[config.mk]
export PLATFORM = asap7
export DESIGN_NAME = program_loader_flat
export DESIGN_NICKNAME = d
export VERILOG_FILES = /design/src/rtl/program_loader_pkg.sv /design/src/rtl/program_loader_if.sv /design/src/rtl/program_loader_word_assembler.sv /design/src/rtl/program_loader.sv /design/src/flat_wrapper.sv
export SDC_FILE = /design/constraint.sdc
export NUM_CORES = 1
export LEC_CHECK = 0
export BUFFER_PORTS_ARGS = -buffer_cell BUFx4_ASAP7_75t_R
export CAP_MARGIN = 10
export CORE_MARGIN = 1.2
export CORE_UTILIZATION = 35
export CORNER = TC
export DETAILED_ROUTE_END_ITERATION = 10
export SYNTH_ARGS = -nofsm -noshare
export SYNTH_HDL_FRONTEND = slang
export SYNTH_SLANG_ARGS = --single-unit
[constraint.sdc]
# times in ps, capacitances in fF
create_clock -name clk -period 487 [get_ports clk]
set_input_delay 48.7 -clock clk [delete_from_list [all_inputs] [get_ports clk]]
set_output_delay 48.7 -clock clk [all_outputs]
set_load 2 [all_outputs]
[src/rtl/program_loader_pkg.sv]
// Shared constants for the serial program loader: state encodings, header width
// and default word geometry.
package program_loader_pkg;

  localparam int DEFAULT_WORD_BYTES = 4;
  localparam int LEN_WIDTH          = 16;
  localparam int ADDR_WIDTH         = 32;
  localparam int WORD_WIDTH         = 32;

  // Fixed encodings so the state register stays readable in waveform viewers of older flows
  localparam logic [2:0] ST_IDLE   = 3'd0;
  localparam logic [2:0] ST_LEN_HI = 3'd1;
  localparam logic [2:0] ST_LEN_LO = 3'd2;
  localparam logic [2:0] ST_DATA   = 3'd3;
  localparam logic [2:0] ST_CHECK  = 3'd4;
  localparam logic [2:0] ST_DONE   = 3'd5;
  localparam logic [2:0] ST_ERROR  = 3'd6;

endpackage

[src/rtl/program_loader_if.sv]
// Byte-stream input and program-memory write port of the loader.
// master = byte source / memory side, slave = loader.
interface program_loader_if;
  import program_loader_pkg::*;

  logic                  rx_valid;
  logic [7:0]            rx_data;
  logic                  rx_ready;
  logic                  mem_we;
  logic [ADDR_WIDTH-1:0] mem_addr;
  logic [WORD_WIDTH-1:0] mem_wdata;

  modport master (
    output rx_valid, rx_data,
    input  rx_ready, mem_we, mem_addr, mem_wdata
  );

  modport slave (
    input  rx_valid, rx_data,
    output rx_ready, mem_we, mem_addr, mem_wdata
  );

endinterface

[src/rtl/program_loader_word_assembler.sv]
// Packs incoming bytes big-endian into 32-bit words; pulses word_valid for one
// cycle after the fourth byte of each word is taken.
module word_assembler
  import program_loader_pkg::*;
(
  input  logic                  clk,
  input  logic                  reset,
  input  logic                  clear,
  input  logic                  byte_valid,
  input  logic [7:0]            byte_data,
  output logic                  word_valid,
  output logic [WORD_WIDTH-1:0] word_data,
  output logic [1:0]            byte_count
);

  // word_data doubles as the shift register, so it holds the finished word during the pulse
  always_ff @(posedge clk or negedge reset) begin
    if (!reset) begin
      byte_count <= 2'd0;
      word_data  <= '0;
      word_valid <= 1'b0;
    end else begin
      word_valid <= byte_valid && (byte_count == 2'd3);
      if (clear) begin
        byte_count <= 2'd0;
      end else if (byte_valid) begin
        byte_count <= byte_count + 2'd1;
        word_data  <= {word_data[WORD_WIDTH-9:0], byte_data};
      end
    end
  end

endmodule

[src/rtl/program_loader.sv]
// Loads a length-prefixed program image from a byte stream into program memory
// while holding the CPU in reset. Optional trailing checksum: PROGRAM_LOADER_CHECKSUM_EN.
module program_loader
  import program_loader_pkg::*;
#(
  parameter int MEMORY_DEPTH = 64,
  parameter int WORD_BYTES   = DEFAULT_WORD_BYTES
) (
  input  logic                 clk,
  input  logic                 reset,
  input  logic                 start,
  program_loader_if.slave      bus,
  output logic                 cpu_hold,
  output logic                 done,
  output logic                 error,
  output logic [LEN_WIDTH-1:0] words_loaded
);

  logic [2:0]            state;
  logic [7:0]            len_hi;
  logic [LEN_WIDTH-1:0]  frame_len;
  logic [LEN_WIDTH-1:0]  len_word;
  logic [LEN_WIDTH-1:0]  next_count;
  logic                  accept;
  logic                  data_accept;
  logic                  restart;
  logic                  len_bad;
  logic                  word_valid;
  logic [1:0]            byte_count;
  logic [WORD_WIDTH-1:0] word_data;
  logic [ADDR_WIDTH-1:0] mem_addr_q;
`ifdef PROGRAM_LOADER_CHECKSUM_EN
  logic [7:0]            checksum;
`endif

  assign accept      = bus.rx_valid && bus.rx_ready;
  assign data_accept = accept && (state == ST_DATA);
  assign restart     = start && ((state == ST_IDLE) || (state == ST_DONE) || (state == ST_ERROR));
  assign len_word    = {len_hi, bus.rx_data};
  assign next_count  = words_loaded + 16'd1;
  assign len_bad     = (len_word == '0) || (32'(len_word) > 32'(MEMORY_DEPTH));

  assign bus.rx_ready  = (state == ST_LEN_HI) || (state == ST_LEN_LO) ||
                         (state == ST_DATA)   || (state == ST_CHECK);
  assign bus.mem_we    = word_valid;
  assign bus.mem_addr  = mem_addr_q;
  assign bus.mem_wdata = word_data;

  assign cpu_hold = (state != ST_DONE);
  assign done     = (state == ST_DONE);
  assign error    = (state == ST_ERROR);

  word_assembler u_word_assembler (
    .clk        (clk),
    .reset      (reset),
    .clear      (restart),
    .byte_valid (data_accept),
    .byte_data  (bus.rx_data),
    .word_valid (word_valid),
    .word_data  (word_data),
    .byte_count (byte_count)
  );

  // Address and count advance on the edge that takes the last byte of a word,
  // so they line up with the write pulse the assembler produces in the next cycle.
  always_ff @(posedge clk or negedge reset) begin
    if (!reset) begin
      state        <= ST_IDLE;
      len_hi       <= 8'd0;
      frame_len    <= '0;
      words_loaded <= '0;
      mem_addr_q   <= '0;
`ifdef PROGRAM_LOADER_CHECKSUM_EN
      checksum     <= 8'd0;
`endif
    end else begin
      case (state)
        ST_IDLE, ST_DONE, ST_ERROR: begin
          if (start) begin
            state        <= ST_LEN_HI;
            words_loaded <= '0;
`ifdef PROGRAM_LOADER_CHECKSUM_EN
            checksum     <= 8'd0;
`endif
          end
        end
        ST_LEN_HI: begin
          if (accept) begin
            len_hi <= bus.rx_data;
            state  <= ST_LEN_LO;
          end
        end
        ST_LEN_LO: begin
          if (accept) begin
            frame_len <= len_word;
            state     <= len_bad ? ST_ERROR : ST_DATA;
          end
        end
        ST_DATA: begin
          if (accept) begin
`ifdef PROGRAM_LOADER_CHECKSUM_EN
            checksum <= checksum ^ bus.rx_data;
`endif
            if (byte_count == 2'd3) begin
              words_loaded <= next_count;
              mem_addr_q   <= ADDR_WIDTH'(words_loaded) * ADDR_WIDTH'(WORD_BYTES);
              if (next_count == frame_len) begin
`ifdef PROGRAM_LOADER_CHECKSUM_EN
                state <= ST_CHECK;
`else
                state <= ST_DONE;
`endif
              end
            end
          end
        end
`ifdef PROGRAM_LOADER_CHECKSUM_EN
        ST_CHECK: begin
          if (accept) begin
            state <= (bus.rx_data == checksum) ? ST_DONE : ST_ERROR;
          end
        end
`endif
        default: state <= ST_IDLE;
      endcase
    end
  end

endmodule
[src/flat_wrapper.sv]
// flat-port wrapper written by rule: the top's interface ports become plain ports
module program_loader_flat import program_loader_pkg::*;
#(
  parameter int MEMORY_DEPTH = 64,
  parameter int WORD_BYTES   = DEFAULT_WORD_BYTES
)
  (clk, reset, start, cpu_hold, done, error, words_loaded, bus_rx_valid, bus_rx_data, bus_rx_ready, bus_mem_we, bus_mem_addr, bus_mem_wdata);
  program_loader_if bus_i ();
  input  logic clk;
  input  logic reset;
  input  logic start;
  output logic cpu_hold;
  output logic done;
  output logic error;
  output logic [LEN_WIDTH-1:0] words_loaded;
  input wire logic [$bits(bus_i.rx_valid)-1:0] bus_rx_valid;
  input wire logic [$bits(bus_i.rx_data)-1:0] bus_rx_data;
  output wire logic [$bits(bus_i.rx_ready)-1:0] bus_rx_ready;
  output wire logic [$bits(bus_i.mem_we)-1:0] bus_mem_we;
  output wire logic [$bits(bus_i.mem_addr)-1:0] bus_mem_addr;
  output wire logic [$bits(bus_i.mem_wdata)-1:0] bus_mem_wdata;
  assign bus_i.rx_valid = bus_rx_valid;
  assign bus_i.rx_data = bus_rx_data;
  assign bus_rx_ready = bus_i.rx_ready;
  assign bus_mem_we = bus_i.mem_we;
  assign bus_mem_addr = bus_i.mem_addr;
  assign bus_mem_wdata = bus_i.mem_wdata;
  program_loader #(.MEMORY_DEPTH(MEMORY_DEPTH), .WORD_BYTES(WORD_BYTES)) u_core (.clk(clk), .reset(reset), .start(start), .bus(bus_i), .cpu_hold(cpu_hold), .done(done), .error(error), .words_loaded(words_loaded));
endmodule
==> flow_summary_export.csv, run 1 <==
group,metric,value,unit
worst_setup_path,critical_path.max_stage_delay,89,ps
global_routing,m4_usage,1.91,%
worst_setup_path,critPathMostFrequentCell,"OR5x1_ASAP7_75t_R",
logic_synthesis,synth_top_flop_cell,"DFFASRHQNx1_ASAP7_75t_R",
logic_synthesis,yosys_warnings,1,
sta,rsz_0062_raised_after_global_routing,"false",
worst_setup_path,crit_path_end,"u_core.state[2]",
routing,remaining_drc_errors,0,
worst_setup_path,cp.buffers_inverters,0,
clocking,cts_made_buffers,9,
pwr,seq_power_share,36.2,%
global_routing,grt_start_max_net_pins,95,
worst_setup_path,highest_net_fanout_along_the_worst_path,7,
global_routing,grt_util_m3,12.8,%
clocking,clk-insertion-delay-late,67,ps
sta,setup_tns,0,ps
die,die-area,282,sq um
logic_synthesis,yosys.cell_count.top_type,"DFFASRHQNx1_ASAP7_75t_R",
placement,dp_hpwl,1110,microns
global_routing,global_route.usage.m2,15.1,%
worst_setup_path,crit_path_end_kind,"flip-flop",
clocking,postCtsSetupBuffers,0,
placement,dp_cells,772,
logic_synthesis,synthTopCellsByArea,"DFFASRHQNx1_ASAP7_75t_R 49%, OA21x2_ASAP7_75t_R 8.3%, NAND2x1_ASAP7_75t_R 5.2%",
logic_synthesis,post_synth_xor_area_fraction,6.00,%
pwr,internal_power,0.000790,W
worst_setup_path,regToRegEndpoint,"u_core.state[2]",
worst_setup_path,critical_path_start_type,"flip-flop",
worst_setup_path,timing_worst_setup_path_type,"reg -> reg",
logic_synthesis,combinational_family_with_the_most_area_after_synthesis,"simple AND/OR/NAND/NOR gates",
sta,timing.final.max_slew_violations,0,
cells_and_area,final_cells,787,
worst_setup_path,r2r_cells,7,
clocking,post_cts.resized_instances,0,
flow_run,max-cap-violations,0,
cells_and_area,area_delta_synth_final,20.8,%
global_routing,grt.busiest_layer,"M2",
worst_setup_path,worstPathArrival,465,ps
routing,detail_route.first_pass.iterations,4,
logic_synthesis,syn_area_per_cell,0.141,sq um
pwr,clock_power_share,10.4,%
routing,drt.antenna.violating_nets,0,
worst_setup_path,critPathLaunch,"u_core.words_loaded[9]",
pwr,p_sw,0.000478,W
worst_setup_path,regToRegStartpoint,"u_core.words_loaded[9]",
worst_setup_path,critical_path_depth,7,
routing,dr.first_iter.drc_count,150,
clocking,hold_buffers,0,
routing,drt-wirelength-per-cell,1.89,microns
die,core_area,201,sq um
logic_synthesis,yosysSeqAreaShare,49.1,%
sta,setup-violations-final,0,
logic_synthesis,synth.largest_area_cell,"DFFASRHQNx1_ASAP7_75t_R",
sta,worst_margin_pin_slew,272,ps
pwr,power.switching_fraction,37.7,%
die,initial_core_util,36.1,%
die,site_rows,52,
global_routing,globalRoute.totalOverflow,0,
routing,wirelength,1490,microns
clocking,htreeDepth,3,
placement,finalWeightedCongestion,0.541,
pwr,combinationalPowerShare,53.4,%
global_routing,grt_util_all_layers,6.55,%
sta,finalWorstPathRequiredPeriod,415,ps
sta,timing.final.crit_share,85.3,%
status,outcome,"finished, final reports clean",
die,die-height,16.8,microns
logic_synthesis,postSynth.asyncResetShare,100,%
cells_and_area,design.final.nets,691,
worst_setup_path,slowest_stage,"DFFASRHQNx1_ASAP7_75t_R",
worst_setup_path,worst_path_dominant_cell_family,"simple AND/OR/NAND/NOR gates",
worst_setup_path,path_cells,"OR5x1 > OR3x1 > OR4x1 > XNOR2x1 > OR5x1 > OR5x1 > NAND3x1",
die,ios,97,
clocking,clk_pin_slew_worst_setup_hold_paths,29,ps
clocking,tritoncts_clock_tree,"built",
routing,detailroute.via_count,4860,
clocking,cts_buffer_depth,2,
logic_synthesis,synth_simple_gate_area_share,17.9,%
sta,final_hold_violation_count,0,
logic_synthesis,ys_top_cells_by_count,"94 x DFFASRHQNx1_ASAP7_75t_R, 83 x INVx1_ASAP7_75t_R, 59 x OA21x2_ASAP7_75t_R, 43 x NAND2x1_ASAP7_75t_R, 41 x BUFx2_ASAP7_75t_R",
sta,timing.max_slew.rel_slack,15.0,%
logic_synthesis,syn_inst,514,
sta,timing.fmax,2410,MHz
pwr,total_leakage_power,60.6,nW
logic_synthesis,synth_fa_ha_area_share,0,%
clocking,clockRootBuffer,"BUFx4_ASAP7_75t_R",
sta,finClkSkew,4.70,ps
clocking,clock_sink_total,94,
logic_synthesis,synthDominantCellAreaShare,49.1,%
worst_setup_path,timing.critical_path.required,537,ps
logic_synthesis,synth_cell_types,34,
global_routing,grt_first_pass_wirelength,2370,microns
placement,port-buffer-count,80,
pwr,power_density,14500,nW/um^2
routing,routed_via_density,6.18,
worst_hold_path,hold_class,"in -> reg",
logic_synthesis,synth_compound_gate_area_share,17.3,%
global_routing,grt_pass1_vias,4689,
logic_synthesis,synth.ff_latch_count,94,
pwr,power.ir.vdd_worst,0.00364,V
logic_synthesis,mappedNetlistArea,72.6,sq um
cells_and_area,n_antenna_cell,0,
cells_and_area,drive_gt1_share,30.5,%
die,floorplan.die.width,16.8,microns
worst_setup_path,ff2ff_setup_slack,72,ps
-- through the flow --
stage / setup WS (ps) / total power, W / utilization, % / hold slack (ps) / instance area, sq um
CTS: 74.0 / 0.00128 / 43.7 / 5.99 / 87.7
global route: 65.6 / 0.00132 / 43.7 / 3.06 / 87.7
global placement: 75.1 / 0.00114 / 42.8 / 63.1 / 86.1
detailed placement: 70.6 / 0.00115 / 42.8 / 65.1 / 86.1
finish: 71.6 / 0.00127 / 43.7 / 8.18 / 87.7
floorplan: 90.2 / 0.000973 / - / 27.5 / 77.3
-- metal layers --
metal,up-vias,wire length (microns)
M3,251,714
M1,1848,-
M7,-,0
M6,0,0
M2,2690,594
M4,71,118
M5,0,58
-- cells in the final DEF (no fill, tap or decap) --
cell type	instances
OAI21x1_ASAP7_75t_R	12
BUFx3_ASAP7_75t_R	10
OR2x2_ASAP7_75t_R	7
INVx4_ASAP7_75t_R	2
TIEHIx1_ASAP7_75t_R	94
OAI22x1_ASAP7_75t_R	2
AO221x1_ASAP7_75t_R	1
NAND3x1_ASAP7_75t_R	2
INVx6_ASAP7_75t_R	1
BUFx8_ASAP7_75t_R	1
AO21x1_ASAP7_75t_R	39
OA211x2_ASAP7_75t_R	1
BUFx10_ASAP7_75t_R	1
OA21x2_ASAP7_75t_R	59
NAND2x1_ASAP7_75t_R	43
OR4x1_ASAP7_75t_R	9
AO32x1_ASAP7_75t_R	2
XOR2x2_ASAP7_75t_R	7
AO22x1_ASAP7_75t_R	2
AND3x1_ASAP7_75t_R	9
DFFASRHQNx1_ASAP7_75t_R	94
XNOR2x2_ASAP7_75t_R	18
AND2x2_ASAP7_75t_R	11
AOI211x1_ASAP7_75t_R	1
BUFx4_ASAP7_75t_R	89
INVx3_ASAP7_75t_R	1
AND4x1_ASAP7_75t_R	3
AOI21x1_ASAP7_75t_R	3
XNOR2x1_ASAP7_75t_R	2
OR5x1_ASAP7_75t_R	6
INVx1_ASAP7_75t_R	83
TIELOx1_ASAP7_75t_R	16
AND5x1_ASAP7_75t_R	1
NOR2x1_ASAP7_75t_R	25
OR3x1_ASAP7_75t_R	23
NOR3x1_ASAP7_75t_R	2
AOI22x1_ASAP7_75t_R	1
-- cell families after synthesis --
| family | Yosys count |
|---|---|
| simple gates | 141 |
| buf+inv | 127 |
| compound gates | 123 |
| flops | 94 |
| xor+xnor | 27 |
| other cells | 2 |
-- how the worst min path moves through the flow --
| stage | from | end | slack, ps | depth (start not counted) |
|---|---|---|---|---|
| after global placement | u_core.words_loaded[10] | u_core.words_loaded[10] | 63 | 1 |
| after detailed placement | u_core.words_loaded[10] | u_core.words_loaded[10] | 65 | 1 |
| after global routing | bus_rx_data[2] | u_core.len_hi[2] | 3 | 2 |
| after floorplan | reset | u_core.bus.mem_addr[10] | 28 | 0 |
| after CTS | bus_rx_data[3] | u_core.len_hi[3] | 6 | 2 |
| final | bus_rx_data[3] | u_core.len_hi[3] | 8 | 2 |
-- layout make-up --
cell class              instances  area [sq um]
clock buffers                  11          1.30
clock inverters                 4         0.365
fillers                      1056           113
inverters                      83          3.63
multi-input cells             291          29.9
flip-flops and latches         94          35.6
well taps                     104          3.03
tie cells                     110          4.81
repair buffers                 90          9.04
-- worst register-to-register path, stage delays in order (launching register included) --
cell,delay [ps]
DFFASRHQNx1_ASAP7_75t_R,89
OR5x1_ASAP7_75t_R,66
OR3x1_ASAP7_75t_R,41
OR4x1_ASAP7_75t_R,55
XNOR2x1_ASAP7_75t_R,28
OR5x1_ASAP7_75t_R,50
OR5x1_ASAP7_75t_R,52
NAND3x1_ASAP7_75t_R,20
-- sequential cells by signal, indices dropped and copies added (netlist names) --
register,flops
u_core.u_word_assembler.byte_count,2
u_core.bus.mem_addr,16
u_core.u_word_assembler.word_valid,1
u_core.state,3
u_core.frame_len,16
u_core.u_word_assembler.word_data,32
u_core.len_hi,8
u_core.words_loaded,16
-- power groups by stage --
stage,clock [W],sequential [W],combinational [W]
final,0.000132,0.000459,0.000677
after global routing,0.000142,0.000467,0.000713
after CTS,0.000135,0.000460,0.000682
after detailed placement,0,0.000467,0.000680
after global placement,0,0.000466,0.000675
after floorplan,0,0.000443,0.000531
Power figures use the tool's default switching activity.
==> run 2, diff against run 1 <==
Settings changed: CORE_UTILIZATION 35 to 48, PLACE_DENSITY_LB_ADDON set to 0.12.
==> run 2 against run 1 <==
Worst setup slack lost 2.3 ps. Clock power is essentially flat. Clock-buffer cell count grew 1. First-iteration DRC count shrank 3.3%. Die area shrank 23%. Worst hold slack gained 2.1 ps.
==> flow_summary_export.csv, run 2 (synthesized netlist as in run 1, its figures left out) <==
group,metric,value,unit
clocking,clk-insertion-delay-late,67,ps
global_routing,grt_pass1_vias,4555,
clocking,clockRootBuffer,"BUFx4_ASAP7_75t_R",
worst_setup_path,r2r_cells,7,
clocking,clock_sink_total,94,
global_routing,grt_util_all_layers,8.23,%
routing,drt.antenna.violating_nets,0,
cells_and_area,design.final.nets,690,
pwr,total_leakage_power,60.5,nW
sta,setup-violations-final,0,
pwr,seq_power_share,36.4,%
die,site_rows,44,
clocking,tritoncts_clock_tree,"built",
worst_setup_path,regToRegEndpoint,"u_core.state[2]",
routing,remaining_drc_errors,0,
routing,drt-wirelength-per-cell,1.86,microns
global_routing,grt_start_max_net_pins,95,
clocking,post_cts.resized_instances,0,
status,outcome,"finished, final reports clean",
cells_and_area,area_delta_synth_final,20.1,%
sta,rsz_0062_raised_after_global_routing,"false",
cells_and_area,n_antenna_cell,0,
worst_hold_path,min_delay_path_depth,2,
global_routing,globalRoute.totalOverflow,0,
cells_and_area,layout.core_utilization,60.2,%
clocking,htreeDepth,3,
cells_and_area,final.fill_count,827,
sta,timing.max_slew.rel_slack,19.6,%
cells_and_area,multiInputGateArea,29.9,sq um
die,ios,97,
die,die-height,14.7,microns
clocking,clk_pin_slew_worst_setup_hold_paths,29,ps
worst_setup_path,timing.critical_path.required,534,ps
cells_and_area,postLayoutCellArea,87.2,sq um
sta,timing.final.max_slew_violations,0,
worst_setup_path,highest_net_fanout_along_the_worst_path,7,
placement,finalWeightedCongestion,0.573,
placement,dp_hpwl,1080,microns
worst_setup_path,regToRegStartpoint,"u_core.words_loaded[9]",
sta,worst_hold_slack,10.2,ps
sta,timing.fmax,2390,MHz
pwr,power.ir.vdd_worst,0.00382,V
clocking,cts_buffer_depth,2,
pwr,p_sw,0.000476,W
placement,port-buffer-count,80,
worst_setup_path,crit_path_end_kind,"flip-flop",
global_routing,grt_first_pass_wirelength,2260,microns
worst_hold_path,hold_class,"in -> reg",
clocking,postCtsSetupBuffers,0,
pwr,internal_power,0.000791,W
routing,dr.first_iter.drc_count,145,
placement,placement.cell_area,85.5,sq um
routing,wirelength,1430,microns
sta,final_hold_violation_count,0,
routing,detail_route.first_pass.iterations,4,
routing,detailroute.via_count,4956,
worst_setup_path,crit_path_end,"u_core.state[2]",
worst_setup_path,timing_worst_setup_path_type,"reg -> reg",
die,floorplan.die.width,14.7,microns
pwr,combinationalPowerShare,53.1,%
cells_and_area,regMostFlops,"u_core.u_word_assembler.word_data",
sta,finClkSkew,5.15,ps
sta,worst_margin_pin_slew,257,ps
die,initial_core_util,50.1,%
sta,finalWorstPathRequiredPeriod,418,ps
worst_setup_path,ff2ff_setup_slack,69,ps
cells_and_area,sequential_cell_area,35.6,sq um
worst_setup_path,critical_path_start_type,"flip-flop",
cells_and_area,drive_gt1_share,30.5,%
sta,setup_tns,0,ps
sta,timing.final.crit_share,85.8,%
pwr,power.switching_fraction,37.6,%
die,die-area,216,sq um
pwr,power_density,14500,nW/um^2
cells_and_area,layout.cells.most_common_list,"94 x DFFASRHQNx1_ASAP7_75t_R, 94 x TIEHIx1_ASAP7_75t_R, 89 x BUFx4_ASAP7_75t_R",
worst_setup_path,worstPathArrival,465,ps
flow_run,max-cap-violations,0,
clocking,hold_buffers,0,
die,core_area,145,sq um
pwr,clock_power_share,10.5,%
clocking,cts_made_buffers,9,
cells_and_area,number_of_flip_flops_under_the_largest_register_name,32,
routing,routed_via_density,6.43,
pwr,design_power_total,0.00127,W
worst_setup_path,critPathLaunch,"u_core.words_loaded[9]",
-- run 2: changes by cell type in the layout (fill, tap and decap cells not counted) --
cell	change
BUFx2_ASAP7_75t_R	+1
BUFx3_ASAP7_75t_R	-1
INVx5_ASAP7_75t_R	+1
INVx6_ASAP7_75t_R	-1
-- run 2: layout make-up --
cell class / instances / share of cell area (%)
tie: 110 / 5.52
timing repair buffer: 89 / 10.3
clock buffer: 12 / 1.57
clock inverter: 4 / 0.401
multi-input combinational: 291 / 34.3
inverter: 83 / 4.16
sequential: 94 / 40.8
tap: 88 / 2.94
-- run 2: critical path: stages, from the launching register on --
cell and delay [ps]:
DFFASRHQNx1_ASAP7_75t_R 88, OR5x1_ASAP7_75t_R 65, OR3x1_ASAP7_75t_R 40, OR4x1_ASAP7_75t_R 54
XNOR2x1_ASAP7_75t_R 27, OR5x1_ASAP7_75t_R 50, OR5x1_ASAP7_75t_R 52, NAND3x1_ASAP7_75t_R 20
-- run 2: power groups by stage --
stage | registers, W | clock network (W) | logic (W)
after detailed placement | 0.000469 | 0 | 0.000675
final | 0.000462 | 0.000133 | 0.000673
after CTS | 0.000462 | 0.000135 | 0.000678
after global placement | 0.000468 | 0 | 0.000669
after global routing | 0.000469 | 0.000142 | 0.000708
after floorplan | 0.000443 | 0 | 0.000531
-- run 2: worst min path at each step --
stage                            start                       to
6_report                bus_rx_data[4]         u_core.len_hi[4]
5_1_grt                 bus_rx_data[2]      u_core.frame_len[2]
3_3_place_gp   u_core.words_loaded[10]  u_core.words_loaded[10]
2_1_floorplan                    reset  u_core.bus.mem_addr[10]
4_1_cts                 bus_rx_data[4]         u_core.len_hi[4]
3_5_place_dp   u_core.words_loaded[10]  u_core.words_loaded[10]
-- run 2: stage by stage --
stage / setup slack, ps / instances
2_1_floorplan: 90.2 / 622
3_3_place_gp: 76.2 / 755
5_1_grt: 65.1 / 771
6_report: 69.3 / 771
4_1_cts: 73.1 / 771
3_5_place_dp: 73.8 / 755
-- run 2: layer usage --
layer	GRT usage [%]	share of wire (%)	routed length [microns]
M2	19.9	41	586
M3	15.3	46	661
M4	2.37	8.9	128
M5	3.04	3.9	56
M6	0	0	0
M7	0	0	0
==> run 3, diff against run 2 <==
Clock period 487 ps to 350 ps, I/O delays scaled along.
==> run 3 against run 2 <==
The run now ends with hold timing, setup timing unresolved. Combinational power rose by 45%. Worst hold slack got worse by 11 ps. Total power rose by 43%. Largest power group unchanged.
==> flow_summary_export.csv, run 3 (synthesized netlist as in run 1, its figures left out) <==
group,metric,value,unit
routing,remaining_drc_errors,0,
worst_setup_path,slowest_stage,"DFFASRHQNx1_ASAP7_75t_R",
placement,dp_slack,-15.6,ps
sta,worst_margin_pin_slew,262,ps
clocking,cts_buffer_depth,2,
worst_setup_path,critPathLaunch,"u_core.words_loaded[3]",
worst_hold_path,hold_class,"in -> async",
die,die-height,14.7,microns
status,outcome,"complete, but fails checks",
worst_setup_path,r2r_cells,8,
clocking,clock_sink_total,94,
die,core_area,145,sq um
placement,finalWeightedCongestion,0.555,
cells_and_area,area_delta_synth_final,25.2,%
worst_setup_path,timing_worst_setup_path_type,"reg -> reg",
placement,dp_hpwl,1110,microns
die,site_rows,44,
pwr,design_power_total,0.00181,W
sta,rsz_0062_raised_after_global_routing,"true",
cells_and_area,n_antenna_cell,0,
routing,detailroute.via_count,5051,
sta,layout_setup_ws,-12.7,ps
cells_and_area,number_of_flip_flops_under_the_largest_register_name,32,
worst_setup_path,critical_path.max_stage_delay,65,ps
cells_and_area,design.final.nets,726,
pwr,power_density,20000,nW/um^2
sta,setup-violations-final,2,
sta,timing.fmax,2760,MHz
global_routing,globalRoute.totalOverflow,0,
sta,finalWorstPathRequiredPeriod,363,ps
clocking,tritoncts_clock_tree,"built",
pwr,total_leakage_power,67.5,nW
routing,drt.antenna.violating_nets,0,
sta,setup_tns,-22.6,ps
die,ios,97,
routing,detail_route.first_pass.iterations,2,
routing,dr.first_iter.drc_count,139,
sta,final_hold_violation_count,1,
pwr,power.ir.vdd_worst,0.00594,V
die,die-area,216,sq um
sta,finClkSkew,4.42,ps
worst_setup_path,regToRegEndpoint,"u_core.state[1]",
clocking,clockRootBuffer,"BUFx4_ASAP7_75t_R",
clocking,clk_pin_slew_worst_setup_hold_paths,27,ps
sta,worst_hold_slack,-0.943,ps
cells_and_area,regMostFlops,"u_core.u_word_assembler.word_data",
clocking,clk-insertion-delay-late,65,ps
worst_setup_path,worst_path_dominant_cell_family,"simple AND/OR/NAND/NOR gates",
worst_setup_path,regToRegStartpoint,"u_core.words_loaded[3]",
worst_setup_path,cp.buffers_inverters,1,
global_routing,grt_util_all_layers,8.39,%
global_routing,grt_first_pass_wirelength,2320,microns
sta,timing.final.crit_share,104,%
clocking,htreeDepth,3,
sta,timing.max_slew.rel_slack,18.0,%
worst_setup_path,worstPathArrival,422,ps
worst_setup_path,critical_path_start_type,"flip-flop",
routing,routed_via_density,6.26,
worst_setup_path,highest_net_fanout_along_the_worst_path,3,
worst_setup_path,ff2ff_setup_slack,-13,ps
cells_and_area,layout.cells.most_common_list,"94 x DFFASRHQNx1_ASAP7_75t_R, 94 x TIEHIx1_ASAP7_75t_R, 89 x BUFx4_ASAP7_75t_R",
routing,wirelength,1460,microns
flow_run,max-cap-violations,0,
status,violations,"hold timing, setup timing",
worst_setup_path,path_cells,"OR4x1 > BUFx3 > OR4x1 > XNOR2x2 > XNOR2x2 > AO21x1 > OR5x1 > OA211x2",
routing,drt-wirelength-per-cell,1.81,microns
placement,port-buffer-count,80,
sta,timing.final.max_slew_violations,0,
die,floorplan.die.width,14.7,microns
worst_setup_path,timing.critical_path.required,409,ps
die,initial_core_util,50.1,%
global_routing,grt_start_max_net_pins,95,
global_routing,grt_pass1_vias,4768,
clocking,cts_made_buffers,9,
cells_and_area,drive_gt1_share,34.2,%
worst_setup_path,crit_path_end_kind,"flip-flop",
-- run 3: metrics by stage --
step	utilization (%)	area [sq um]	instances
5_1_grt	62.7	90.9	807
3_5_place_dp	60.6	87.9	781
2_1_floorplan	-	77.4	622
3_3_place_gp	60.6	87.9	781
4_1_cts	62.7	90.9	807
6_report	62.7	90.9	807
-- run 3: power by group --
group          switching, W  internal [W]  leakage, nW  total [W]
clock network      0.000103      0.000105         2.62   0.000208
logic              0.000456      0.000523         48.4   0.000979
registers          0.000104      0.000523         16.5   0.000626
total              0.000663       0.00115         67.5    0.00181
-- run 3: worst max path at each step --
stage,end,cells after the start
global route,u_core.state[1],8
CTS,u_core.state[1],8
finish,u_core.state[1],8
global placement,u_core.state[2],7
detailed placement,u_core.state[2],8
floorplan,u_core.state[2],8
-- run 3: layer usage --
layer / share of wire (%) / GRT usage, % / wire length, microns / up-vias
M1: - / - / - / 1919
M2: 40 / 19.5 / 588 / 2824
M3: 49 / 16.7 / 708 / 250
M4: 7.8 / 2.39 / 114 / 58
M5: 3.2 / 2.53 / 46 / 0
M6: 0 / 0 / 0 / 0
M7: 0 / 0 / 0 / -
-- run 3: area by class of cell --
cell class              instances  area, sq um
repair buffers                125         12.2
fillers                       800         54.1
inverters                      83         3.65
clock buffers                  15         1.95
clock inverters                 1       0.0729
tie cells                     110         4.81
well taps                      88         2.57
flip-flops and latches         94         35.6
multi-input cells             291         30.0
-- run 3: worst reg2reg max path, stage by stage, from the launching register on --
cell                     delay (ps)
DFFASRHQNx1_ASAP7_75t_R          65
OR4x1_ASAP7_75t_R                51
BUFx3_ASAP7_75t_R                25
OR4x1_ASAP7_75t_R                42
XNOR2x2_ASAP7_75t_R              33
XNOR2x2_ASAP7_75t_R              35
AO21x1_ASAP7_75t_R               24
OR5x1_ASAP7_75t_R                46
OA211x2_ASAP7_75t_R              36
-- run 3: timing repair --
action                                  4_1_cts  5_1_grt
resized for setup                             3        0
hold buffers                                  8        0
endpoints found under the setup margin        2        2
hold endpoints to repair                     16        0
setup buffers                                 2        0
pin swaps                                     6        4
